This design was run with modified .lib files in place of the original ASAP7 PDK's. Gate delays, capacitances and power were changed (see the excerpt below), so these are not the results of the original ASAP7. The PDK's .lef, .gds and wire RC files are unchanged.

===== src/rtl/shift_seq_pkg.sv =====
// Shared definitions for the iterative shift/rotate sequencer:
// operation and state encodings plus default geometry.
package shift_seq_pkg;

    localparam int WIDTH_DEF    = 16;
    localparam int AMT_W_DEF    = 4;
    localparam int BIG_STEP_DEF = 4;

    typedef enum logic [1:0] {
        OP_ROL = 2'b00,
        OP_SLL = 2'b01,
        OP_ROR = 2'b10,
        OP_SRL = 2'b11
    } op_e;

    typedef enum logic [1:0] {
        S_IDLE = 2'b00,
        S_BUSY = 2'b01,
        S_DONE = 2'b10
    } state_e;

endpackage


===== src/rtl/shift_step.sv =====
// Single shared shift stage: rotates or logically shifts by 1 or by BIG_STEP bits.
// Purely combinational; the sequencer iterates it over several cycles.
module shift_step
    import shift_seq_pkg::*;
#(
    parameter int WIDTH    = WIDTH_DEF,
    parameter int BIG_STEP = BIG_STEP_DEF
) (
    input  logic [WIDTH-1:0] in,
    input  logic [1:0]       op,
    input  logic             big,
    output logic [WIDTH-1:0] out
);

    logic [WIDTH-1:0] rol_1_s, rol_b_s, sll_1_s, sll_b_s;
    logic [WIDTH-1:0] ror_1_s, ror_b_s, srl_1_s, srl_b_s;

    assign rol_1_s = {in[WIDTH-2:0], in[WIDTH-1]};
    assign rol_b_s = {in[WIDTH-BIG_STEP-1:0], in[WIDTH-1 -: BIG_STEP]};
    assign sll_1_s = {in[WIDTH-2:0], 1'b0};
    assign sll_b_s = {in[WIDTH-BIG_STEP-1:0], {BIG_STEP{1'b0}}};
    assign ror_1_s = {in[0], in[WIDTH-1:1]};
    assign ror_b_s = {in[BIG_STEP-1:0], in[WIDTH-1:BIG_STEP]};
    assign srl_1_s = {1'b0, in[WIDTH-1:1]};
    assign srl_b_s = {{BIG_STEP{1'b0}}, in[WIDTH-1:BIG_STEP]};

    // Select the stepped operand by operation and step size.
    always_comb begin
        out = in;
        case (op)
            OP_ROL:  out = big ? rol_b_s : rol_1_s;
            OP_SLL:  out = big ? sll_b_s : sll_1_s;
            OP_ROR:  out = big ? ror_b_s : ror_1_s;
            OP_SRL:  out = big ? srl_b_s : srl_1_s;
            default: out = in;
        endcase
    end

endmodule


===== src/rtl/shift_sequencer.sv =====
// Iterative shift/rotate unit: accepts {op, data, amount}, walks the shared
// shift_step over several cycles and presents the result on a valid/ready port.
module shift_sequencer
    import shift_seq_pkg::*;
#(
    parameter int WIDTH    = WIDTH_DEF,
    parameter int AMT_W    = AMT_W_DEF,
    parameter int BIG_STEP = BIG_STEP_DEF
) (
    input  logic             clk,
    input  logic             rst,
    input  logic             flush,
    input  logic             in_valid,
    output logic             in_ready,
    input  logic [1:0]       in_op,
    input  logic [WIDTH-1:0] in_data,
    input  logic [AMT_W-1:0] in_amt,
    output logic             out_valid,
    input  logic             out_ready,
    output logic [WIDTH-1:0] out_data
);

    localparam logic [AMT_W-1:0] BIG_AMT = AMT_W'(BIG_STEP);
    localparam logic [AMT_W-1:0] ONE_AMT = AMT_W'(1);
    localparam logic [AMT_W-1:0] ZERO_AMT = AMT_W'(0);

    state_e           state_r, state_s;
    op_e              op_r, op_s;
    logic [AMT_W-1:0] rem_r, rem_s;
    logic [WIDTH-1:0] work_r, work_s;
    logic [WIDTH-1:0] out_data_r, out_data_s;
    logic             big_s;
    logic [WIDTH-1:0] step_out_s;
    logic [AMT_W-1:0] rem_dec_s;

    assign big_s     = (rem_r >= BIG_AMT);
    assign rem_dec_s = rem_r - (big_s ? BIG_AMT : ONE_AMT);

    shift_step #(
        .WIDTH    (WIDTH),
        .BIG_STEP (BIG_STEP)
    ) u_step (
        .in  (work_r),
        .op  (op_r),
        .big (big_s),
        .out (step_out_s)
    );

    // Next-state logic; flush overrides both accept and hand-off.
    always_comb begin
        state_s    = state_r;
        op_s       = op_r;
        rem_s      = rem_r;
        work_s     = work_r;
        out_data_s = out_data_r;
        if (flush) begin
            state_s = S_IDLE;
        end else begin
            case (state_r)
                S_IDLE: begin
                    if (in_valid) begin
                        op_s   = op_e'(in_op);
                        rem_s  = in_amt;
                        work_s = in_data;
                        if (in_amt == ZERO_AMT) begin
                            state_s    = S_DONE;
                            out_data_s = in_data;
                        end else begin
                            state_s = S_BUSY;
                        end
                    end else begin
                        state_s = S_IDLE;
                    end
                end
                S_BUSY: begin
                    work_s = step_out_s;
                    rem_s  = rem_dec_s;
                    if (rem_dec_s == ZERO_AMT) begin
                        state_s    = S_DONE;
                        out_data_s = step_out_s;
                    end else begin
                        state_s = S_BUSY;
                    end
                end
                S_DONE: begin
                    if (out_ready) begin
                        state_s = S_IDLE;
                    end else begin
                        state_s = S_DONE;
                    end
                end
                default: state_s = S_IDLE;
            endcase
        end
    end

    // State, working operand and result registers.
    always_ff @(posedge clk or posedge rst) begin
        if (rst) begin
            state_r    <= S_IDLE;
            op_r       <= OP_ROL;
            rem_r      <= ZERO_AMT;
            work_r     <= {WIDTH{1'b0}};
            out_data_r <= {WIDTH{1'b0}};
        end else begin
            state_r    <= state_s;
            op_r       <= op_s;
            rem_r      <= rem_s;
            work_r     <= work_s;
            out_data_r <= out_data_s;
        end
    end

    assign in_ready  = (state_r == S_IDLE) & ~rst;
    assign out_valid = (state_r == S_DONE);
    assign out_data  = out_data_r;

endmodule


===== config.mk =====
export PLATFORM = asap7
export DESIGN_NAME = shift_sequencer
export DESIGN_NICKNAME = d
export VERILOG_FILES = /design/src/rtl/shift_seq_pkg.sv /design/src/rtl/shift_step.sv /design/src/rtl/shift_sequencer.sv
export SDC_FILE = /design/constraint.sdc
export NUM_CORES = 1
export LEC_CHECK = 0
export BUFFER_PORTS_ARGS = -buffer_cell BUFx2_ASAP7_75t_R
export CAP_MARGIN = 20
export CORE_AREA = 1.2 1.2 10.5 10.7
export CORNER = WC
export CTS_CLUSTER_SIZE = 40
export DETAILED_ROUTE_END_ITERATION = 7
export DIE_AREA = 0 0 11.7 11.9
export HOLD_SLACK_MARGIN = 12.0
export PLACE_DENSITY = 0.66
export SETUP_SLACK_MARGIN = 10.0
export SYNTH_ARGS = -nofsm -noshare
export SYNTH_HDL_FRONTEND = slang
export SYNTH_SLANG_ARGS = --single-unit
export WC_NLDM_LIB_FILES = /design/modified/asap7sc7p5t_AO_RVT_SS_nldm_211120.lib /design/modified/asap7sc7p5t_INVBUF_RVT_SS_nldm_220122.lib /design/modified/asap7sc7p5t_OA_RVT_SS_nldm_211120.lib /design/modified/asap7sc7p5t_SIMPLE_RVT_SS_nldm_211120.lib /design/modified/asap7sc7p5t_SEQ_RVT_SS_nldm_220123.lib

===== constraint.sdc =====
# times in ps, capacitances in fF
create_clock -name clk -period 885 [get_ports clk]
set_input_delay 88.5 -clock clk [delete_from_list [all_inputs] [get_ports clk]]
set_output_delay 88.5 -clock clk [all_outputs]
set_load 1 [all_outputs]

===== asap7_excerpts/config.mk =====
# Some lines of asap7/config.mk
# The design's config.mk overrides what is set with ?=.
export DONT_USE_CELLS          = *x1p*_ASAP7* *xp*_ASAP7*
export DONT_USE_CELLS          += SDF* ICG*
export PLACE_DENSITY ?= 0.60
export MIN_ROUTING_LAYER       ?= M2
export MIN_CLK_ROUTING_LAYER   ?= M4
export MAX_ROUTING_LAYER       ?= M7

===== asap7_excerpts/tech.lef =====
# Some lines of asap7/lef/asap7_tech_1x_201209.lef
LAYER M2
  TYPE ROUTING ;
  DIRECTION HORIZONTAL ;
  WIDTH 0.018 ;
  PITCH 0.045 0.036 ;
END M2
LAYER M3
  TYPE ROUTING ;
  DIRECTION VERTICAL ;
  PITCH 0.036 ;
  WIDTH 0.018 ;
END M3
LAYER M4
  TYPE ROUTING ;
  DIRECTION HORIZONTAL ;
  PITCH 0.048 ;
  WIDTH 0.024 ;
END M4
LAYER M5
  TYPE ROUTING ;
  DIRECTION VERTICAL ;
  PITCH 0.048 ;
  WIDTH 0.024 ;
END M5
LAYER M6
  TYPE ROUTING ;
  DIRECTION HORIZONTAL ;
  PITCH 0.064 ;
  WIDTH 0.032 ;
END M6
LAYER M7
  TYPE ROUTING ;
  DIRECTION VERTICAL ;
  PITCH 0.064 ;
  WIDTH 0.032 ;
  TYPE ROUTING ;
  DIRECTION VERTICAL ;
END M7
# Some lines of asap7/lef/asap7sc7p5t_28_R_1x_220121a.lef
SITE asap7sc7p5t
  CLASS CORE ;
  SIZE 0.054 BY 0.270 ;
END asap7sc7p5t

===== asap7_excerpts/setRC.tcl =====
# Some lines of asap7/setRC.tcl
# kohm/um and fF/um, for estimates until the routed wires are extracted.
set_layer_rc -layer M2 -resistance 4.62311E-02 -capacitance 1.84542E-01
set_layer_rc -layer M3 -resistance 3.63251E-02 -capacitance 1.53955E-01
set_layer_rc -layer M4 -resistance 2.03083E-02 -capacitance 1.89434E-01
set_layer_rc -layer M5 -resistance 1.93005E-02 -capacitance 1.71593E-01
set_layer_rc -layer M6 -resistance 1.18619E-02 -capacitance 1.76146E-01
set_layer_rc -layer M7 -resistance 1.25311E-02 -capacitance 1.47030E-01
set_wire_rc -signal -resistance 3.23151E-02 -capacitance 1.73323E-01
set_wire_rc -clock -resistance 5.13971E-02 -capacitance 1.44549E-01

===== asap7_excerpts/modified/cells.lib =====
/* modified .lib: these are not the original PDK's values */
/* An excerpt, not the whole library; the values are the modified ones that the flow read. Cells:
   for some kinds of gate, the type with the most instances after synthesis (run 1). Some cells of
   the worst setup path after synthesis (run 1) are included. Some of that path's arcs have their
   delay table, with only the index points near the path's slews and loads. Where several tables fit
   an arc's edges, the slowest sets its delay; tables that set no delay on this path are left out.
   The other tables are samples, cut to their first index points. Units and nominal conditions, the
   same in each file, are given once. Everything else is left out. */
/* /design/modified/asap7sc7p5t_AO_RVT_SS_nldm_211120.lib (modified) */
library (asap7sc7p5t_AO_RVT_SS_nldm_211120) {
  delay_model : table_lookup;
  capacitive_load_unit (1,ff);
  leakage_power_unit : "1pW";
  time_unit : "1ps";
  voltage_unit : "1V";
  nom_voltage : 0.63;
  lu_table_template (delay_template_7x7_x1) {
    variable_1 : input_net_transition;
    variable_2 : total_output_net_capacitance;
  }
  power_lut_template (power_template_7x7_x1) {
    variable_1 : input_transition_time;
    variable_2 : total_output_net_capacitance;
  }
  cell (AO21x1_ASAP7_75t_R) {
    area : 0.08748;
    leakage_power () {
      value : 1132.85;
    }
    pin (Y) {
      direction : output;
      function : "(A1 * A2) + (B)";
      max_capacitance : 46.08;
      internal_power () {
        related_pin : "B";
        when : "(!A1 * !A2)";
        rise_power (power_template_7x7_x1) {
          index_1 ("5, 10, 20");
          index_2 ("0.72, 1.44");
          values ( \
            "0.124677, 0.128767", \
            "0.121065, 0.125314", \
            "0.114425, 0.118184" \
          );
        }
      }
    }
    pin (A1) {
      direction : input;
      capacitance : 0.442475;
      rise_capacitance : 0.442475;
      fall_capacitance : 0.436072;
    }
    pin (A2) {
      direction : input;
      capacitance : 0.454297;
      rise_capacitance : 0.454092;
      fall_capacitance : 0.454297;
    }
    pin (B) {
      direction : input;
      capacitance : 0.455061;
      rise_capacitance : 0.451793;
      fall_capacitance : 0.455061;
    }
  }
  cell (AO222x2_ASAP7_75t_R) {
    area : 0.17496;
    pin (Y) {
      direction : output;
      function : "(A1 * A2) + (B1 * B2) + (C1 * C2)";
      max_capacitance : 92.16;
      timing () {
        related_pin : "A2";
        timing_sense : positive_unate;
        timing_type : combinational;
        when : "(A1 * B1 * !B2 * C1 * !C2)";
        cell_fall (delay_template_7x7_x1) {
          index_1 ("20, 40, 80");
          index_2 ("1.44, 2.88, 5.76");
          values ( \
            "68.3285, 75.121, 85.691", \
            "72.1124, 78.9065, 89.4696", \
            "79.2339, 86.0229, 96.5252" \
          );
        }
      }
    }
    pin (A1) {
      direction : input;
      capacitance : 0.435051;
      rise_capacitance : 0.431675;
      fall_capacitance : 0.435051;
    }
    pin (A2) {
      direction : input;
      capacitance : 0.409396;
      rise_capacitance : 0.409396;
      fall_capacitance : 0.4085;
    }
    pin (B1) {
      direction : input;
      capacitance : 0.432409;
      rise_capacitance : 0.428598;
      fall_capacitance : 0.432409;
    }
    pin (B2) {
      direction : input;
      capacitance : 0.395808;
      rise_capacitance : 0.395808;
      fall_capacitance : 0.39428;
    }
    pin (C1) {
      direction : input;
      capacitance : 0.470804;
      rise_capacitance : 0.470804;
      fall_capacitance : 0.469953;
    }
    pin (C2) {
      direction : input;
      capacitance : 0.433507;
      rise_capacitance : 0.433507;
      fall_capacitance : 0.428807;
    }
  }
}
/* /design/modified/asap7sc7p5t_INVBUF_RVT_SS_nldm_220122.lib (modified) */
library (asap7sc7p5t_INVBUF_RVT_SS_nldm_211120) {
  lu_table_template (delay_template_7x7_x1) {
    variable_1 : input_net_transition;
    variable_2 : total_output_net_capacitance;
  }
  cell (BUFx2_ASAP7_75t_R) {
    area : 0.0729;
    leakage_power () {
      value : 1565.3;
    }
    pin (Y) {
      direction : output;
      function : "A";
      max_capacitance : 92.16;
    }
    pin (A) {
      direction : input;
      capacitance : 0.481175;
      rise_capacitance : 0.481175;
      fall_capacitance : 0.481056;
    }
  }
  cell (BUFx3_ASAP7_75t_R) {
    area : 0.08748;
    pin (Y) {
      direction : output;
      function : "A";
      max_capacitance : 92.16;
      timing () {
        related_pin : "A";
        timing_sense : positive_unate;
        timing_type : combinational;
        cell_fall (delay_template_7x7_x1) {
          index_1 ("40, 80");
          index_2 ("2.88, 5.76");
          values ( \
            "49.292, 56.216", \
            "62.6111, 69.8383" \
          );
        }
      }
    }
    pin (A) {
      direction : input;
      capacitance : 0.558322;
      rise_capacitance : 0.558273;
      fall_capacitance : 0.558322;
    }
  }
  cell (INVx1_ASAP7_75t_R) {
    area : 0.04374;
    leakage_power () {
      value : 678.872;
    }
    pin (Y) {
      direction : output;
      function : "!A";
      max_capacitance : 46.08;
      timing () {
        related_pin : "A";
        timing_sense : negative_unate;
        timing_type : combinational;
        cell_rise (delay_template_7x7_x1) {
          index_1 ("40, 80, 160");
          index_2 ("2.88, 5.76");
          values ( \
            "40.9654, 61.4349", \
            "55.4156, 78.2977", \
            "74.7192, 106.805" \
          );
        }
      }
    }
    pin (A) {
      direction : input;
      capacitance : 0.54404;
      rise_capacitance : 0.54404;
      fall_capacitance : 0.543425;
    }
  }
}
/* /design/modified/asap7sc7p5t_OA_RVT_SS_nldm_211120.lib (modified) */
library (asap7sc7p5t_OA_RVT_SS_nldm_211120) {
  lu_table_template (delay_template_7x7_x1) {
    variable_1 : input_net_transition;
    variable_2 : total_output_net_capacitance;
  }
  cell (OAI21x1_ASAP7_75t_R) {
    area : 0.11664;
    leakage_power () {
      value : 1298.26;
    }
    pin (Y) {
      direction : output;
      function : "(!A1 * !A2) + (!B)";
      max_capacitance : 46.08;
    }
    pin (A1) {
      direction : input;
      capacitance : 0.760898;
      rise_capacitance : 0.760898;
      fall_capacitance : 0.753675;
    }
    pin (A2) {
      direction : input;
      capacitance : 0.647032;
      rise_capacitance : 0.647032;
      fall_capacitance : 0.645649;
    }
    pin (B) {
      direction : input;
      capacitance : 0.863994;
      rise_capacitance : 0.863314;
      fall_capacitance : 0.863994;
    }
  }
  cell (OAI22x1_ASAP7_75t_R) {
    area : 0.1458;
    pin (Y) {
      direction : output;
      function : "(!A1 * !A2) + (!B1 * !B2)";
      max_capacitance : 46.08;
      timing () {
        related_pin : "A2";
        timing_sense : negative_unate;
        timing_type : combinational;
        when : "(!A1 * B1 * !B2)";
        cell_rise (delay_template_7x7_x1) {
          index_1 ("10, 20");
          index_2 ("0.72, 1.44, 2.88");
          values ( \
            "17.1536, 22.2078, 31.9484", \
            "20.132, 25.0873, 34.9181" \
          );
        }
      }
    }
    pin (A1) {
      direction : input;
      capacitance : 0.729916;
      rise_capacitance : 0.724089;
      fall_capacitance : 0.729916;
    }
    pin (A2) {
      direction : input;
      capacitance : 0.832345;
      rise_capacitance : 0.832345;
      fall_capacitance : 0.830857;
    }
    pin (B1) {
      direction : input;
      capacitance : 0.666129;
      rise_capacitance : 0.666129;
      fall_capacitance : 0.664273;
    }
    pin (B2) {
      direction : input;
      capacitance : 0.768468;
      rise_capacitance : 0.768468;
      fall_capacitance : 0.760298;
    }
  }
}
/* /design/modified/asap7sc7p5t_SIMPLE_RVT_SS_nldm_211120.lib (modified) */
library (asap7sc7p5t_SIMPLE_RVT_SS_nldm_211120) {
  lu_table_template (delay_template_7x7_x1) {
    variable_1 : input_net_transition;
    variable_2 : total_output_net_capacitance;
  }
  power_lut_template (power_template_7x7_x1) {
    variable_1 : input_transition_time;
    variable_2 : total_output_net_capacitance;
  }
  cell (AND3x1_ASAP7_75t_R) {
    area : 0.08748;
    leakage_power () {
      value : 799.134;
    }
    pin (Y) {
      direction : output;
      function : "(A * B * C)";
      max_capacitance : 46.08;
      timing () {
        related_pin : "A";
        timing_sense : positive_unate;
        timing_type : combinational;
        cell_rise (delay_template_7x7_x1) {
          index_1 ("5, 10");
          index_2 ("0.72, 1.44, 2.88");
          values ( \
            "43.3664, 51.2554, 64.9416", \
            "45.0034, 52.8458, 66.5712" \
          );
        }
      }
      internal_power () {
        related_pin : "C";
        rise_power (power_template_7x7_x1) {
          index_1 ("5, 10");
          index_2 ("0.72, 1.44, 2.88");
          values ( \
            "0.0718862, 0.0745575, 0.0773042", \
            "0.0701706, 0.0727826, 0.0755266" \
          );
        }
      }
    }
    pin (A) {
      direction : input;
      capacitance : 0.477341;
      rise_capacitance : 0.47593;
      fall_capacitance : 0.477341;
    }
    pin (B) {
      direction : input;
      capacitance : 0.444686;
      rise_capacitance : 0.444686;
      fall_capacitance : 0.436726;
    }
    pin (C) {
      direction : input;
      capacitance : 0.443998;
      rise_capacitance : 0.443998;
      fall_capacitance : 0.434501;
    }
  }
  cell (NAND2x1_ASAP7_75t_R) {
    area : 0.08748;
    leakage_power () {
      value : 642.537;
    }
    pin (Y) {
      direction : output;
      function : "(!A) + (!B)";
      max_capacitance : 46.08;
      timing () {
        related_pin : "A";
        timing_sense : negative_unate;
        timing_type : combinational;
        cell_fall (delay_template_7x7_x1) {
          index_1 ("40, 80, 160");
          index_2 ("2.88, 5.76");
          values ( \
            "33.2744, 47.712", \
            "42.2028, 58.9202", \
            "54.561, 75.783" \
          );
        }
      }
    }
    pin (A) {
      direction : input;
      capacitance : 0.758417;
      rise_capacitance : 0.758417;
      fall_capacitance : 0.731784;
    }
    pin (B) {
      direction : input;
      capacitance : 0.758044;
      rise_capacitance : 0.757969;
      fall_capacitance : 0.758044;
    }
  }
  cell (NOR2x2_ASAP7_75t_R) {
    area : 0.1458;
    leakage_power () {
      value : 1812.39;
    }
    pin (Y) {
      direction : output;
      function : "(!A * !B)";
      max_capacitance : 92.16;
      timing () {
        related_pin : "A";
        timing_sense : negative_unate;
        timing_type : combinational;
        cell_rise (delay_template_7x7_x1) {
          index_1 ("5, 10, 20");
          index_2 ("1.44, 2.88, 5.76");
          values ( \
            "12.8456, 17.1914, 25.772", \
            "14.3389, 18.7149, 27.3276", \
            "16.9182, 21.3224, 29.9677" \
          );
        }
      }
    }
    pin (A) {
      direction : input;
      capacitance : 1.77393;
      rise_capacitance : 1.72337;
      fall_capacitance : 1.77393;
    }
    pin (B) {
      direction : input;
      capacitance : 1.88868;
      rise_capacitance : 1.88868;
      fall_capacitance : 1.88621;
    }
  }
  cell (OR2x2_ASAP7_75t_R) {
    area : 0.08748;
    leakage_power () {
      value : 1781.12;
    }
    pin (Y) {
      direction : output;
      function : "(A) + (B)";
      max_capacitance : 92.16;
      timing () {
        related_pin : "B";
        timing_sense : positive_unate;
        timing_type : combinational;
        cell_fall (delay_template_7x7_x1) {
          index_1 ("10, 20");
          index_2 ("1.44, 2.88");
          values ( \
            "31.6551, 36.2505", \
            "34.1395, 38.7457" \
          );
        }
      }
    }
    pin (A) {
      direction : input;
      capacitance : 0.402079;
      rise_capacitance : 0.394947;
      fall_capacitance : 0.402079;
    }
    pin (B) {
      direction : input;
      capacitance : 0.413798;
      rise_capacitance : 0.413798;
      fall_capacitance : 0.412943;
    }
  }
  cell (TIEHIx1_ASAP7_75t_R) {
    area : 0.04374;
    leakage_power () {
      value : 0.993098;
    }
    pin (H) {
      direction : output;
      function : "1";
    }
  }
  cell (XNOR2x1_ASAP7_75t_R) {
    area : 0.17496;
    leakage_power () {
      value : 1695.05;
    }
    pin (Y) {
      direction : output;
      function : "(A * B) + (!A * !B)";
      max_capacitance : 46.08;
      timing () {
        related_pin : "A";
        timing_sense : positive_unate;
        timing_type : combinational;
        when : "B";
        cell_rise (delay_template_7x7_x1) {
          index_1 ("5, 10, 20");
          index_2 ("0.72, 1.44");
          values ( \
            "28.2419, 31.6448", \
            "29.6775, 33.0014", \
            "33.1127, 36.3141" \
          );
        }
      }
    }
    pin (A) {
      direction : input;
      capacitance : 1.32344;
      rise_capacitance : 1.31209;
      fall_capacitance : 1.32344;
    }
    pin (B) {
      direction : input;
      capacitance : 1.33182;
      rise_capacitance : 1.32635;
      fall_capacitance : 1.33182;
    }
  }
}
/* /design/modified/asap7sc7p5t_SEQ_RVT_SS_nldm_220123.lib (modified) */
library (asap7sc7p5t_SEQ_RVT_SS_nldm_220123) {
  lu_table_template (delay_template_7x7) {
    variable_1 : input_net_transition;
    variable_2 : total_output_net_capacitance;
  }
  power_lut_template (passive_power_template_7x1) {
    variable_1 : input_transition_time;
  }
  cell (DFFASRHQNx1_ASAP7_75t_R) {
    area : 0.37908;
    leakage_power () {
      value : 1882.06;
    }
    pin (QN) {
      direction : output;
      function : "IQN";
      max_capacitance : 46.08;
      timing () {
        related_pin : "CLK";
        timing_sense : non_unate;
        timing_type : rising_edge;
        cell_fall (delay_template_7x7) {
          index_1 ("5, 10");
          index_2 ("2.88, 5.76, 11.52");
          values ( \
            "140.257, 167.999, 212.099", \
            "142.763, 170.486, 214.634" \
          );
        }
      }
    }
    pin (CLK) {
      direction : input;
      capacitance : 0.416623;
      rise_capacitance : 0.416623;
      fall_capacitance : 0.41606;
      internal_power () {
        when : "(!D * !RESETN * !SETN * !QN)";
        rise_power (passive_power_template_7x1) {
          index_1 ("5, 10, 20");
          values ( \
            "0.301421, 0.299188, 0.295653" \
          );
        }
      }
    }
    pin (D) {
      direction : input;
      capacitance : 0.506699;
      rise_capacitance : 0.506699;
      fall_capacitance : 0.500825;
    }
    pin (RESETN) {
      direction : input;
      capacitance : 0.675864;
      rise_capacitance : 0.675864;
      fall_capacitance : 0.673023;
    }
    pin (SETN) {
      direction : input;
      capacitance : 0.985354;
      rise_capacitance : 0.985354;
      fall_capacitance : 0.984864;
    }
    ff (IQN,IQNN) {
      clear : "!SETN";
      clocked_on : "CLK";
      next_state : "!D";
      preset : "!RESETN";
    }
  }
}

The following results are with the modified .lib, not the original.
The excerpt's cells in the synthesized netlist (run 1)
instances and area
  library cell      count  area (µm²)
  DFFASRHQNx1       40     15.163
  INVx1             37     1.618
  AO21x1            33     2.887
  AND3x1            22     1.925
  OAI21x1           16     1.866
  OAI22x1           13     1.895
  BUFx2             13     0.948
  OR2x2             10     0.875
  AO222x2           8      1.400
  NAND2x1           8      0.700
  BUFx3             4      0.350
  XNOR2x1           1      0.175
  NOR2x2            1      0.146
  TIEHIx1           1      0.044
  other types (16)  66     7.640
  all cells         273    37.631

Slew, load and delay along the worst setup path after synthesis (run 1)
OpenSTA, ideal clock, no wires.

launch
  kind = register -> register
  clock arrival at the launching flip-flop = 0.0 ps

arcs
  library cell  timing arc  edge in and out  input transition (ps)  load capacitance (fF)  arc delay (ps)
  DFFASRHQNx1   CLK->QN     rise->fall       0.0                    3.77                   146.4
  INVx1         A->Y        fall->rise       92.4                   3.77                   65.9
  NAND2x1       A->Y        rise->fall       82.8                   4.19                   50.3
  BUFx3         A->Y        fall->fall       58.2                   5.59                   62.0
  AO222x2       A2->Y       fall->fall       33.1                   0.41                   66.0
  OR2x2         B->Y        fall->fall       19.4                   1.69                   34.8
  OAI22x1       A2->Y       fall->rise       16.9                   0.51                   17.7

at the end point
  data arrival time = 443.1 ps
  required time = 829.3 ps
  slack = 386.2 ps

The following results are with the modified .lib, not the original.
==> results.md, run 1 <==
- The multi-input logic area is 18.91 um^2.
- The horizontal extent of the die is 11.70 um.
- In this run, the number of DRC markers left after iteration 0 of detailed routing was 80.
- TritonCTS built the clock tree.
- For this run, the detailed router's first-pass iteration total came to 2.
- The number of maximum-capacitance violations is 0.
- Clock-pin slew was measured on the worst setup and hold paths at between 60 and 70 ps.
- The clock tree root buffer cell is BUFx2_ASAP7_75t_R.
- The worst hold path belongs to the class in -> reg.
- The detailed-routed wire length on M3 is slightly above 400 um.
- For this run, the leading register cell type out of synthesis is DFFASRHQNx1_ASAP7_75t_R.
- The count of final hold-check violations is 0.
- The final wirelength is 832 um.
- The arrival time at the worst endpoint is about 620 ps.
- The total clock sinks is 40.
- The synthesized flop and latch total is 40.
- The synthesis warning total is 1.
- The wire length of the first global-routing pass is 1358 um.
- The global placer's final weighted congestion is 0.5693.
- The share of the cycle needed by the critical path after routing is 0.6375.
- The H-tree generated during clock tree synthesis spans 2 levels.
- Setup repair after global routing left no endpoint under its margin.
- After detailed routing, the number of remaining DRC violations is 0.
- In the final design database the tool counted 383 nets.
- During I/O placement, the number of pins put on the boundary was 45.
- The finished cells cover 44.40 um^2.
- The launching point of the worst reg2reg path is rem_r[2].
- On the worst path, the slowest cell contributes a delay of 125 ps.
- The height of the die is 11.90 um.
- Based on the critical path, the design can be clocked at up to 1772 MHz.
- The clock buffer count from CTS is 5.
- Traced cell by cell, the critical path runs through BUFx3 -> NAND2x1 -> BUFx3 -> AO21x1 -> AO222x2 -> OR2x2 -> OAI22x1.
- The core area is 84.77 um^2.
- Measured in cells, the most critical reg-to-reg path has a length of 7.
- The total placed instance area is around 43 um^2.
- The die covers about 140 um^2.
- The share of final-layout standard cells stronger than drive strength 1 is 0.3174.
- The global-route usage over all layers is 0.07550.
- Registers take approximately 15 um^2.
- The synthesized netlist cell count is around 270.
- The length of routed wiring on M2 is 325 um.
- The largest fanout of any net on the critical path is 20.
- The startpoint kind of the worst setup timing path is a register.
- Global routing finished with a remaining overflow of 0.
- In this run the remaining antenna-violating nets after routing total 0.
- The average instance area after synthesis is 0.1378 um^2.
- In this run the most critical hold path is launched from out_ready.
- Entering global routing, the biggest net connects 39 pins.
- Detailed placement ended at an HPWL of 609.5 um.
- In this run the core area contains 34 standard-cell rows.
- The cell leakage power is 0.2582 uW.
- In this run the critical register-to-register path is captured at out_data[10].
- The worst setup slack for register-to-register paths is 321 ps.
- Among the stages of the critical path, the cell type that occurs most often is BUFx3_ASAP7_75t_R.
- The sum of M4 wire segment lengths after detailed routing is between 70 and 80 um.
- The number of max-slew violations in the final report is 0.
- The kind of cell adding the most delay to the critical path is buffers and inverters.
- Summing over every cut layer, the via total after detailed routing is 2974.
- The flow ran to the end, and the final reports show no timing, DRC or antenna violations.
- The via count of the first global-routing pass is 2742.
- Power spread over the standard cell area amounts to 5651 mW/mm^2.
- The share of flip-flops with an asynchronous set or reset after synthesis is 1.000.
- The worst setup path is of the reg -> reg kind.
- The vias per cell is between 7 and 8.
- The starting utilization of the core area is 0.4439.
- Across the VDD grid, the largest voltage drop is 1.390 mV.
- The synthesized netlist occupies a cell area of 37.63 um^2.
- Across the routed clock network, the largest skew measured is 11.42 ps.
- No sink is reached through more buffers than the 2 on the longest clock path.
- 0 antenna diodes ended up in the layout.
- Fill cells in the final layout number ~500.
- The path with the worst hold slack has its endpoint at state_r[1].
- The worst path in the final design needs a cycle of around 560 ps, including I/O delays and setup.
- Post-CTS repair changed the size of 0 cells.
- The post-synthesis cell type count is 30.
- The worst-case headroom to the max-slew limit is 0.2883.
- Counting instances, the worst hold path has a depth of 4.
- Data on the critical path is required at its endpoint by 941 ps.
- The routed wirelength normalized by instance count is approximately 2 um.
- The share of the Yosys chip area taken by registers is 0.4029.
- Setup violations remaining at the end of the flow were counted as 0.
- The worst setup path is captured at a register.
- From synthesis to final layout, the design area changed by 17.98%.
- Summed over all failing endpoints, the final setup total negative slack is 0 ps.
- The quantity of I/O buffers inserted on ports is 44.
- Together, buffers and inverters on the worst path number 2.
- For the pin with the worst max-slew slack, the measured transition is 227.8 ps.
- At the end of the flow the core is filled with cells to 0.5237.
- The later pin in the worst-skew pair is clocked with a latency of 100 ps.
- The cell with the largest stage delay on the worst path is DFFASRHQNx1_ASAP7_75t_R.
==> state kept, by name (all words and copies together) (netlist names) <==
register  count
out_data     16
state_r       2
rem_r         4
op_r          2
work_r       16
==> logic make-up after synthesis <==
family          after synthesis  share of synthesized area
compound gates              110                     0.3472
xor+xnor                      1                   0.004649
buf+inv                      59                    0.09337
flops                        40                     0.4029
other cells                   1                   0.001162
simple gates                 62                     0.1507
==> per-stage QoR <==
stage	total power [uW]	hold WS (ps)	setup slack [ps]	std cells
CTS	251.0	12.39	323.1	422
finish	250.9	19.74	320.8	424
global placement	227.6	94.66	339.3	407
global route	260.4	14.32	302.9	424
floorplan	209.0	73.88	386.2	312
detailed placement	228.4	94.20	336.8	407
==> where the power goes <==
part           switching [uW]  internal (uW)
registers                16.9           93.0
logic                    47.8           69.7
clock network            13.1           10.2
==> cell usage after synthesis, drive strengths merged, types with 3 or more instances <==
| cell | n | share of area |
|---|---|---|
| DFFASRHQN | 40 | 0.40 |
| INV | 38 | 0.045 |
| AO21 | 33 | 0.077 |
| AND3 | 22 | 0.051 |
| BUF | 21 | 0.048 |
| OAI21 | 16 | 0.050 |
| OAI22 | 13 | 0.050 |
| OR2 | 11 | 0.028 |
| OA211 | 9 | 0.028 |
| AO222 | 8 | 0.037 |
| NAND2 | 8 | 0.019 |
| OA21 | 8 | 0.022 |
| OR3 | 7 | 0.016 |
| OR4 | 7 | 0.019 |
| AND2 | 6 | 0.014 |
| AOI21 | 6 | 0.019 |
| AOI22 | 5 | 0.019 |
| AO22 | 4 | 0.014 |
| AO221 | 3 | 0.012 |
==> worst register-to-register path, delay by kind of cell, from the launching register on <==
family	cells	stage delay, ps
flip-flops	1	125
AND/OR/NAND/NOR	2	115
AO/OA/AOI/OAI	3	122
buffers and inverters	2	160
==> how the worst max path moves through the flow <==
stage                          start            to  slack (ps)  depth (start not counted)
after detailed placement    rem_r[3]  out_data[10]         337                          7
after global placement      rem_r[2]  out_data[10]         339                          7
after global routing        rem_r[3]  out_data[10]         303                          7
after CTS                   rem_r[3]  out_data[10]         323                          7
final                       rem_r[2]  out_data[10]         321                          7
after floorplan           state_r[0]   out_data[8]         386                          6
==> cell type report <==
cell class | count | area share
flip-flops and latches | 40 | 0.3415
well taps | 68 | 0.04466
clock buffers | 7 | 0.01346
repair buffers | 58 | 0.09655
multi-input cells | 173 | 0.4259
tie cells | 40 | 0.03941
inverters | 38 | 0.03842
==> timing repair <==
action | CTS | global route
setup buffers | 0 | 0
hold buffers | 8 | 2
hold endpoints to repair | 7 | 1
==> placed cells by master (no fill, tap or decap), types with 3 or more instances in the layout <==
cell,count
AO22x1_ASAP7_75t_R,4
OA21x2_ASAP7_75t_R,8
OAI22x1_ASAP7_75t_R,13
AND3x1_ASAP7_75t_R,22
NAND2x1_ASAP7_75t_R,8
AOI22x1_ASAP7_75t_R,5
AOI21x1_ASAP7_75t_R,6
BUFx3_ASAP7_75t_R,4
OR4x1_ASAP7_75t_R,7
INVx1_ASAP7_75t_R,36
AO221x1_ASAP7_75t_R,3
OAI21x1_ASAP7_75t_R,16
OR3x1_ASAP7_75t_R,7
AND2x2_ASAP7_75t_R,6
DFFASRHQNx1_ASAP7_75t_R,40
OA211x2_ASAP7_75t_R,9
BUFx2_ASAP7_75t_R,59
OR2x2_ASAP7_75t_R,10
TIEHIx1_ASAP7_75t_R,40
AO222x2_ASAP7_75t_R,8
AO21x1_ASAP7_75t_R,33
==> metal layers <==
metal / part of all wire / GRT usage / vias to the layer above
M7: 0 / 0 / -
M6: 0 / 0 / 0
M5: 0.026 / 0.01814 / 0
M4: 0.094 / 0.02216 / 25
M3: 0.49 / 0.1498 / 192
M2: 0.39 / 0.1776 / 1655
M1: - / - / 1102
Note: power is estimated with default switching activity, not from simulation.
==> run 2: changes to the inputs <==
- clock period: 885 -> 583 ps (I/O delays scaled with it)
The following results are with the modified .lib, not the original.
==> results.md, run 2 (synthesis results as in run 1) <==
- The core region is 84.77 um^2.
- The most common cell type on the critical path is AND2x2_ASAP7_75t_R.
- The setup TNS after final layout is 0 ps.
- The clock buffer count from CTS is 5.
- Measured along the y axis, the die boundary spans 11.90 um.
- The number of top-level pins is 45.
- The vias per cell is 6.752.
- The maximum clock skew at final layout is 11.23 ps.
- For this configuration, the core starts out at a cell density of 0.4439.
- Setup repair after global routing left no endpoint under its margin.
- The routed wirelength normalized by instance count is 1.829 um.
- The number of max-slew violations in the final report is 0.
- The worst setup path is of the reg -> out kind.
- The post-detailed-route DRC marker count is 0.
- The number of cells upsized or downsized after cts is 0.
- The count of final hold-check violations is 0.
- The detailed router put a total of 314 um of wire on M2.
- The worst-case IR drop observed on VDD is 2.353 mV.
- After layout, the minimum clock period comes to 537.5 ps.
- The number of core rows is 34.
- The H-tree was split into 2 levels.
- The highest clock rate is 1860 MHz.
- The HPWL reported at the end of detailed placement is 618.9 um.
- The longest clock path from root to sink contains 2 buffers.
- Traced cell by cell, the critical path runs through BUFx3 -> AND2x2 -> AND2x2 -> BUFx2.
- For the pin with the worst max-slew slack, the measured transition is approximately 150 ps.
- The share of the cycle needed by the critical path after routing is 0.9220.
- At the worst endpoint, the required time is 525 ps.
- The TritonCTS clock tree is built.
- The top cell types in the final layout, fill and taps aside, are 73 x BUFx2_ASAP7_75t_R, 40 x DFFASRHQNx1_ASAP7_75t_R, 40 x TIEHIx1_ASAP7_75t_R.
- The slowest stage of the critical path is the DFFASRHQNx1_ASAP7_75t_R cell.
- Clock-pin slew was measured on the worst setup and hold paths at 67 ps.
- The via count of the first global-routing pass is 2710.
- The final wirelength is 812 um.
- The global-route usage over all layers is 0.07309.
- The total clock sinks is 40.
- The wire length of the first global-routing pass is roughly 1300 um.
- The min-delay analysis places its worst path in the category in -> reg.
- The largest single stage delay on the critical path is 177 ps.
- Of all nets on the critical path, the largest fanout is 6.
- Summing all multi-input logic gate instances after layout gives ~19 um^2.
- The overall die area is 139.2 um^2.
- Once layout is complete, the utilization of the core stands at 0.5427.
- After the last flow step, the layout net total stands at 403.
- The tree is rooted in a BUFx2_ASAP7_75t_R.
- Dividing total power by cell area gives a power density of 8380 mW/mm^2.
- In this run the remaining antenna-violating nets after routing total 0.
- During placement, the flow inserted port buffers numbering 44.
- The worst hold slack across all endpoints is 21.95 ps.
- The pin count of the biggest net entering global routing is 23.
- The kind of end point of the critical path is an output pin.
- The flow ran to the end, and the final reports show no timing, DRC or antenna violations.
- Of the cells placed in the final design, the portion with a size suffix greater than 1 is 0.3537.
- Across all layers, the routed design uses 2998 vias.
- The startpoint kind of the worst setup timing path is a register.
- The number of buffer and inverter stages on the critical path is 2.
- The most common library cell in the layout ignoring fill and taps is BUFx2_ASAP7_75t_R.
- The clock network latency to the later pin of the worst-skew pair is between 90 and 100 ps.
- The cell leakage power is 0.2795 uW.
- The number of antenna repair diodes is 0.
- Wire segments on M4 add up to approximately 74 um in the final route.
- Setup violations remaining at the end of the flow were counted as 0.
- The layout overhead on the synthesized area is 22.24%.
- The number of fillers in the final layout is 483.
- The DRC violation total after the first TritonRoute iteration is 51.
- Data on the critical path arrives at its endpoint at 479 ps.
- At the end of routability-driven placement, the weighted congestion stood at 0.5678.
- Registers take about 15 um^2.
- After global routing the overflow that remains totals 0.
- The cell family contributing the most delay on the critical path is flip-flops.
- The number of detailed-route iterations in the first pass is 3.
- Max-cap violations in this run came to 0.
- In this run the tightest slew margin relative to its limit is 0.5420.
- The detailed-routed wire length on M3 is roughly 400 um.
- The floorplan step set the die width to 11.70 um.
## run 2: cell types whose count changed in the layout (fill, tap and decap cells not counted)
cell and change:
BUFx3_ASAP7_75t_R +5, BUFx2_ASAP7_75t_R +14, BUFx6f_ASAP7_75t_R +1
## run 2: what timing repair did
action	in CTS	in global routing
hold endpoints to repair	35	5
hold buffers	20	4
setup buffers	0	0
## run 2: path summary, 6_finish.rpt
path	depth (start not counted)	end	from	slack [ps]
setup / recovery	4	in_ready	state_r[1]	45
hold / removal	5	work_r[4]	in_data[4]	22
setup reg to reg	6	out_data[7]	rem_r[3]	67
hold reg to reg	1	out_data[8]	out_data[8]	101
max in group asynchronous	5	work_r[12]	rst	382
min in group asynchronous	4	out_data[1]	rst	35
## run 2: metrics by stage
| step | power [uW] | instances | cell area [um^2] | setup WS (ps) |
|---|---|---|---|---|
| 6_report | 385.5 | 444 | 46.00 | 45.49 |
| 5_1_grt | 399.9 | 444 | 46.00 | 21.93 |
| 4_1_cts | 386.0 | 440 | 45.71 | 46.59 |
| 3_5_place_dp | 350.9 | 413 | 43.65 | 84.76 |
| 3_3_place_gp | 350.1 | 413 | 43.65 | 88.72 |
| 2_1_floorplan | 317.2 | 312 | 39.34 | 84.20 |
## run 2: area by class of cell
cell class | instances | share of cell area
clock buffers | 7 | 0.01300
flip-flops and latches | 40 | 0.3296
tie cells | 40 | 0.03803
multi-input cells | 173 | 0.4111
repair buffers | 78 | 0.1281
well taps | 68 | 0.04311
inverters | 38 | 0.03708
## run 2: worst min-delay path, delay by kind of cell
kind            cells  cell delay [ps]
simple gates        1               24
compound gates      2               43
buf+inv             2               41
## run 2: routing by layer
metal | global-route usage | part of all wire | up-vias
M7 | 0 | 0 | -
M6 | 0 | 0 | 0
M5 | 0.01602 | 0.026 | 0
M4 | 0.01871 | 0.091 | 22
M3 | 0.1457 | 0.49 | 189
M2 | 0.1748 | 0.39 | 1644
M1 | - | - | 1143
## run 2: where the power goes
group | internal, uW | switching (uW)
logic | 111 | 72.4
registers | 141 | 26.1
clock network | 15.4 | 19.1
==> run 3: changes to the inputs <==
- CORE_AREA: 1.2 1.2 10.5 10.7 -> 1.2 1.2 10.1 11.1
- DIE_AREA: 0 0 11.7 11.9 -> 0 0 11.3 12.3
The following results are with the modified .lib, not the original.
==> results.md, run 3 (synthesis results as in run 1) <==
- The flow ran to the end, and the final reports show no timing, DRC or antenna violations.
- The clock period minus final worst setup slack is 547.7 ps.
- The overall die area is 139.0 um^2.
- At the end of the flow the core is filled with cells to 0.5410.
- For this block, the routed nets add up to 845 um of wire.
- Setup violations remaining at the end of the flow were counted as 0.
- The number of fillers in the final layout is 474.
- The clock network latency to the later pin of the worst-skew pair is 100 ps.
- In this run, the number of DRC markers left after iteration 0 of detailed routing was 118.
- The pin count of the biggest net entering global routing is 41.
- The final instance area is between 40 and 50 um^2.
- Gates resized during post-CTS repair numbered 0.
- The count of final hold-check violations was 0.
- The clock tree root buffer cell is BUFx2_ASAP7_75t_R.
- The global placer's final weighted congestion is 0.5653.
- The vias per cell is 6.706.
- The share of the cycle needed by the critical path after routing is 0.9395.
- Counting every sink on the clock net gives 40.
- The first global-routing pass estimated 1360 um of wire.
- The routed wirelength normalized by instance count is around 1.9 um.
- The number of H-tree branching levels is 2.
- In the global route stage, M2 resource usage came out at 0.1641.
- The quantity of I/O buffers inserted on ports is 44.
- For this run, design rule violations remaining after detail routing come to 0.
- The HPWL after detailed placement is 627.2 um.
- Measured against its own limit, the worst slew margin works out to 0.3164.
- The setup check on the worst reg-to-reg path leaves a slack of between 30 and 40 ps.
- The power density relative to cell area is 8769 mW/mm^2.
- The starting utilization of the core area is 0.4372.
- The global routing's busiest layer is M2.
- The net count of the finished layout is 403.
- The critical path data required time is 640 ps.
- The largest fanout of any net on the critical path is 29.
- The startpoint kind of the worst setup timing path is a register.
- The total placed instance area is roughly 43 um^2.
- The height of the die is 12.30 um.
- The residual antenna-violating net count after detailed routing is 0.
- The maximum vdd drop is about 2 mV.
- Across all layers, the routed design uses 3011 vias.
- The kind of end point of the critical path is a register.
- In the final timing run, aggregate negative setup slack is 0 ps.
- The number of core rows is 36.
- The highest clock rate is around 1800 MHz.
- The TritonCTS clock tree is built.
- The number of top-level pins is 45.
- The region available for standard cell placement spans 86.08 um^2.
- In the global route stage, M3 resource usage came out at 0.1615.
- In this run the worst hold path is classified as in -> reg.
- The cell leakage power is roughly 0.29 uW.
- The clock edge transition at the registers on the reported setup and hold paths is 73 ps.
- The longest clock path from root to sink contains 2 buffers.
- The number of maximum-capacitance violations is 0.
- The area growth from synthesis to layout is 23.75%.
- The number of max-slew violations in the final report came to 0.
- Setup repair after global routing left no endpoint under its margin.
- Counting tap cells, the placed design contains a total of 414 instances.
- The most common library cell in the layout ignoring fill and taps is BUFx2_ASAP7_75t_R.
- The total overflow reported by the global router is 0.
- For this run, global-route usage on M4 was measured as 0.02298.
- By startpoint and endpoint, the worst setup path is classified as reg -> reg.
- The number of antenna diodes in the final layout is 0.
- After the flow finishes, the layout carries non-filler instances totaling 449.
- The global-route usage over all layers is 0.07561.
- Buffers inserted during clock tree synthesis total 5.
- In the final layout, the share of cells above drive strength 1 is 0.3554.
- The first TritonRoute pass finished after 4 iterations.
- The arrival time at the worst endpoint is 605 ps.
- The via count of the first global-routing pass is 2810.
- The horizontal extent of the die is ~11 um.
- Clock skew on the completed layout was measured at 10.30 ps.
- In the layout the commonest cells are 75 x BUFx2_ASAP7_75t_R, 40 x DFFASRHQNx1_ASAP7_75t_R, 40 x TIEHIx1_ASAP7_75t_R.
- For the pin with the worst max-slew slack, the measured transition is roughly 220 ps.
## run 3: what timing repair did
item / 4_1_cts / 5_1_grt
hold buffers: 22 / 4
setup buffers: 0 / 1
hold endpoints to repair: 21 / 4
setup endpoints to repair: 0 / 10
## run 3: final cells by class
class | instances | area [um^2] | area share
clock buffer | 7 | 1.006 | 0.02160
clock inverter | 1 | 0.07290 | 0.001565
inverter | 38 | 1.706 | 0.03663
sequential | 40 | 15.16 | 0.3256
timing repair buffer | 78 | 5.861 | 0.1259
tie | 40 | 1.750 | 0.03757
tap | 72 | 2.100 | 0.04508
multi-input combinational | 173 | 18.91 | 0.4061
## run 3: critical path, stage by stage, from the launching register on
cell and delay, ps:
DFFASRHQNx1_ASAP7_75t_R 199, NAND2x1_ASAP7_75t_R 51, BUFx3_ASAP7_75t_R 86, AO21x1_ASAP7_75t_R 46, AO222x2_ASAP7_75t_R 61, OR2x2_ASAP7_75t_R 35, OAI22x1_ASAP7_75t_R 20
## run 3: through the flow
step | setup slack [ps] | power (uW) | hold WS (ps)
floorplan | 84.20 | 317.2 | 43.68
detailed placement | 40.02 | 349.4 | 83.15
global placement | 52.24 | 348.1 | 81.09
CTS | 26.60 | 406.6 | 12.71
finish | 35.25 | 408.4 | 16.77
global route | 27.99 | 421.7 | 12.14
## run 3: worst paths after layout
| path | end | startpoint | cells after the start |
|---|---|---|---|
| worst max-delay path | out_data[10] | rem_r[3] | 6 |
| worst min-delay path | work_r[8] | in_data[8] | 5 |
| worst max register to register | out_data[10] | rem_r[3] | 6 |
| worst min register to register | out_data[10] | out_data[10] | 1 |
| max in group asynchronous | work_r[9] | rst | 3 |
| min in group asynchronous | state_r[1] | rst | 3 |
## run 3: where the power goes
part	switching [uW]	total (uW)	internal, uW
Combinational	73.5	184	111
Clock	21.4	56.4	35.0
Sequential	26.2	167	141
Total	121	408	287
## run 3: layer usage
layer	routed length (um)	part of all wire
M7	0	0
M6	0	0
M5	21	0.025
M4	63	0.075
M3	440	0.52
M2	320	0.38
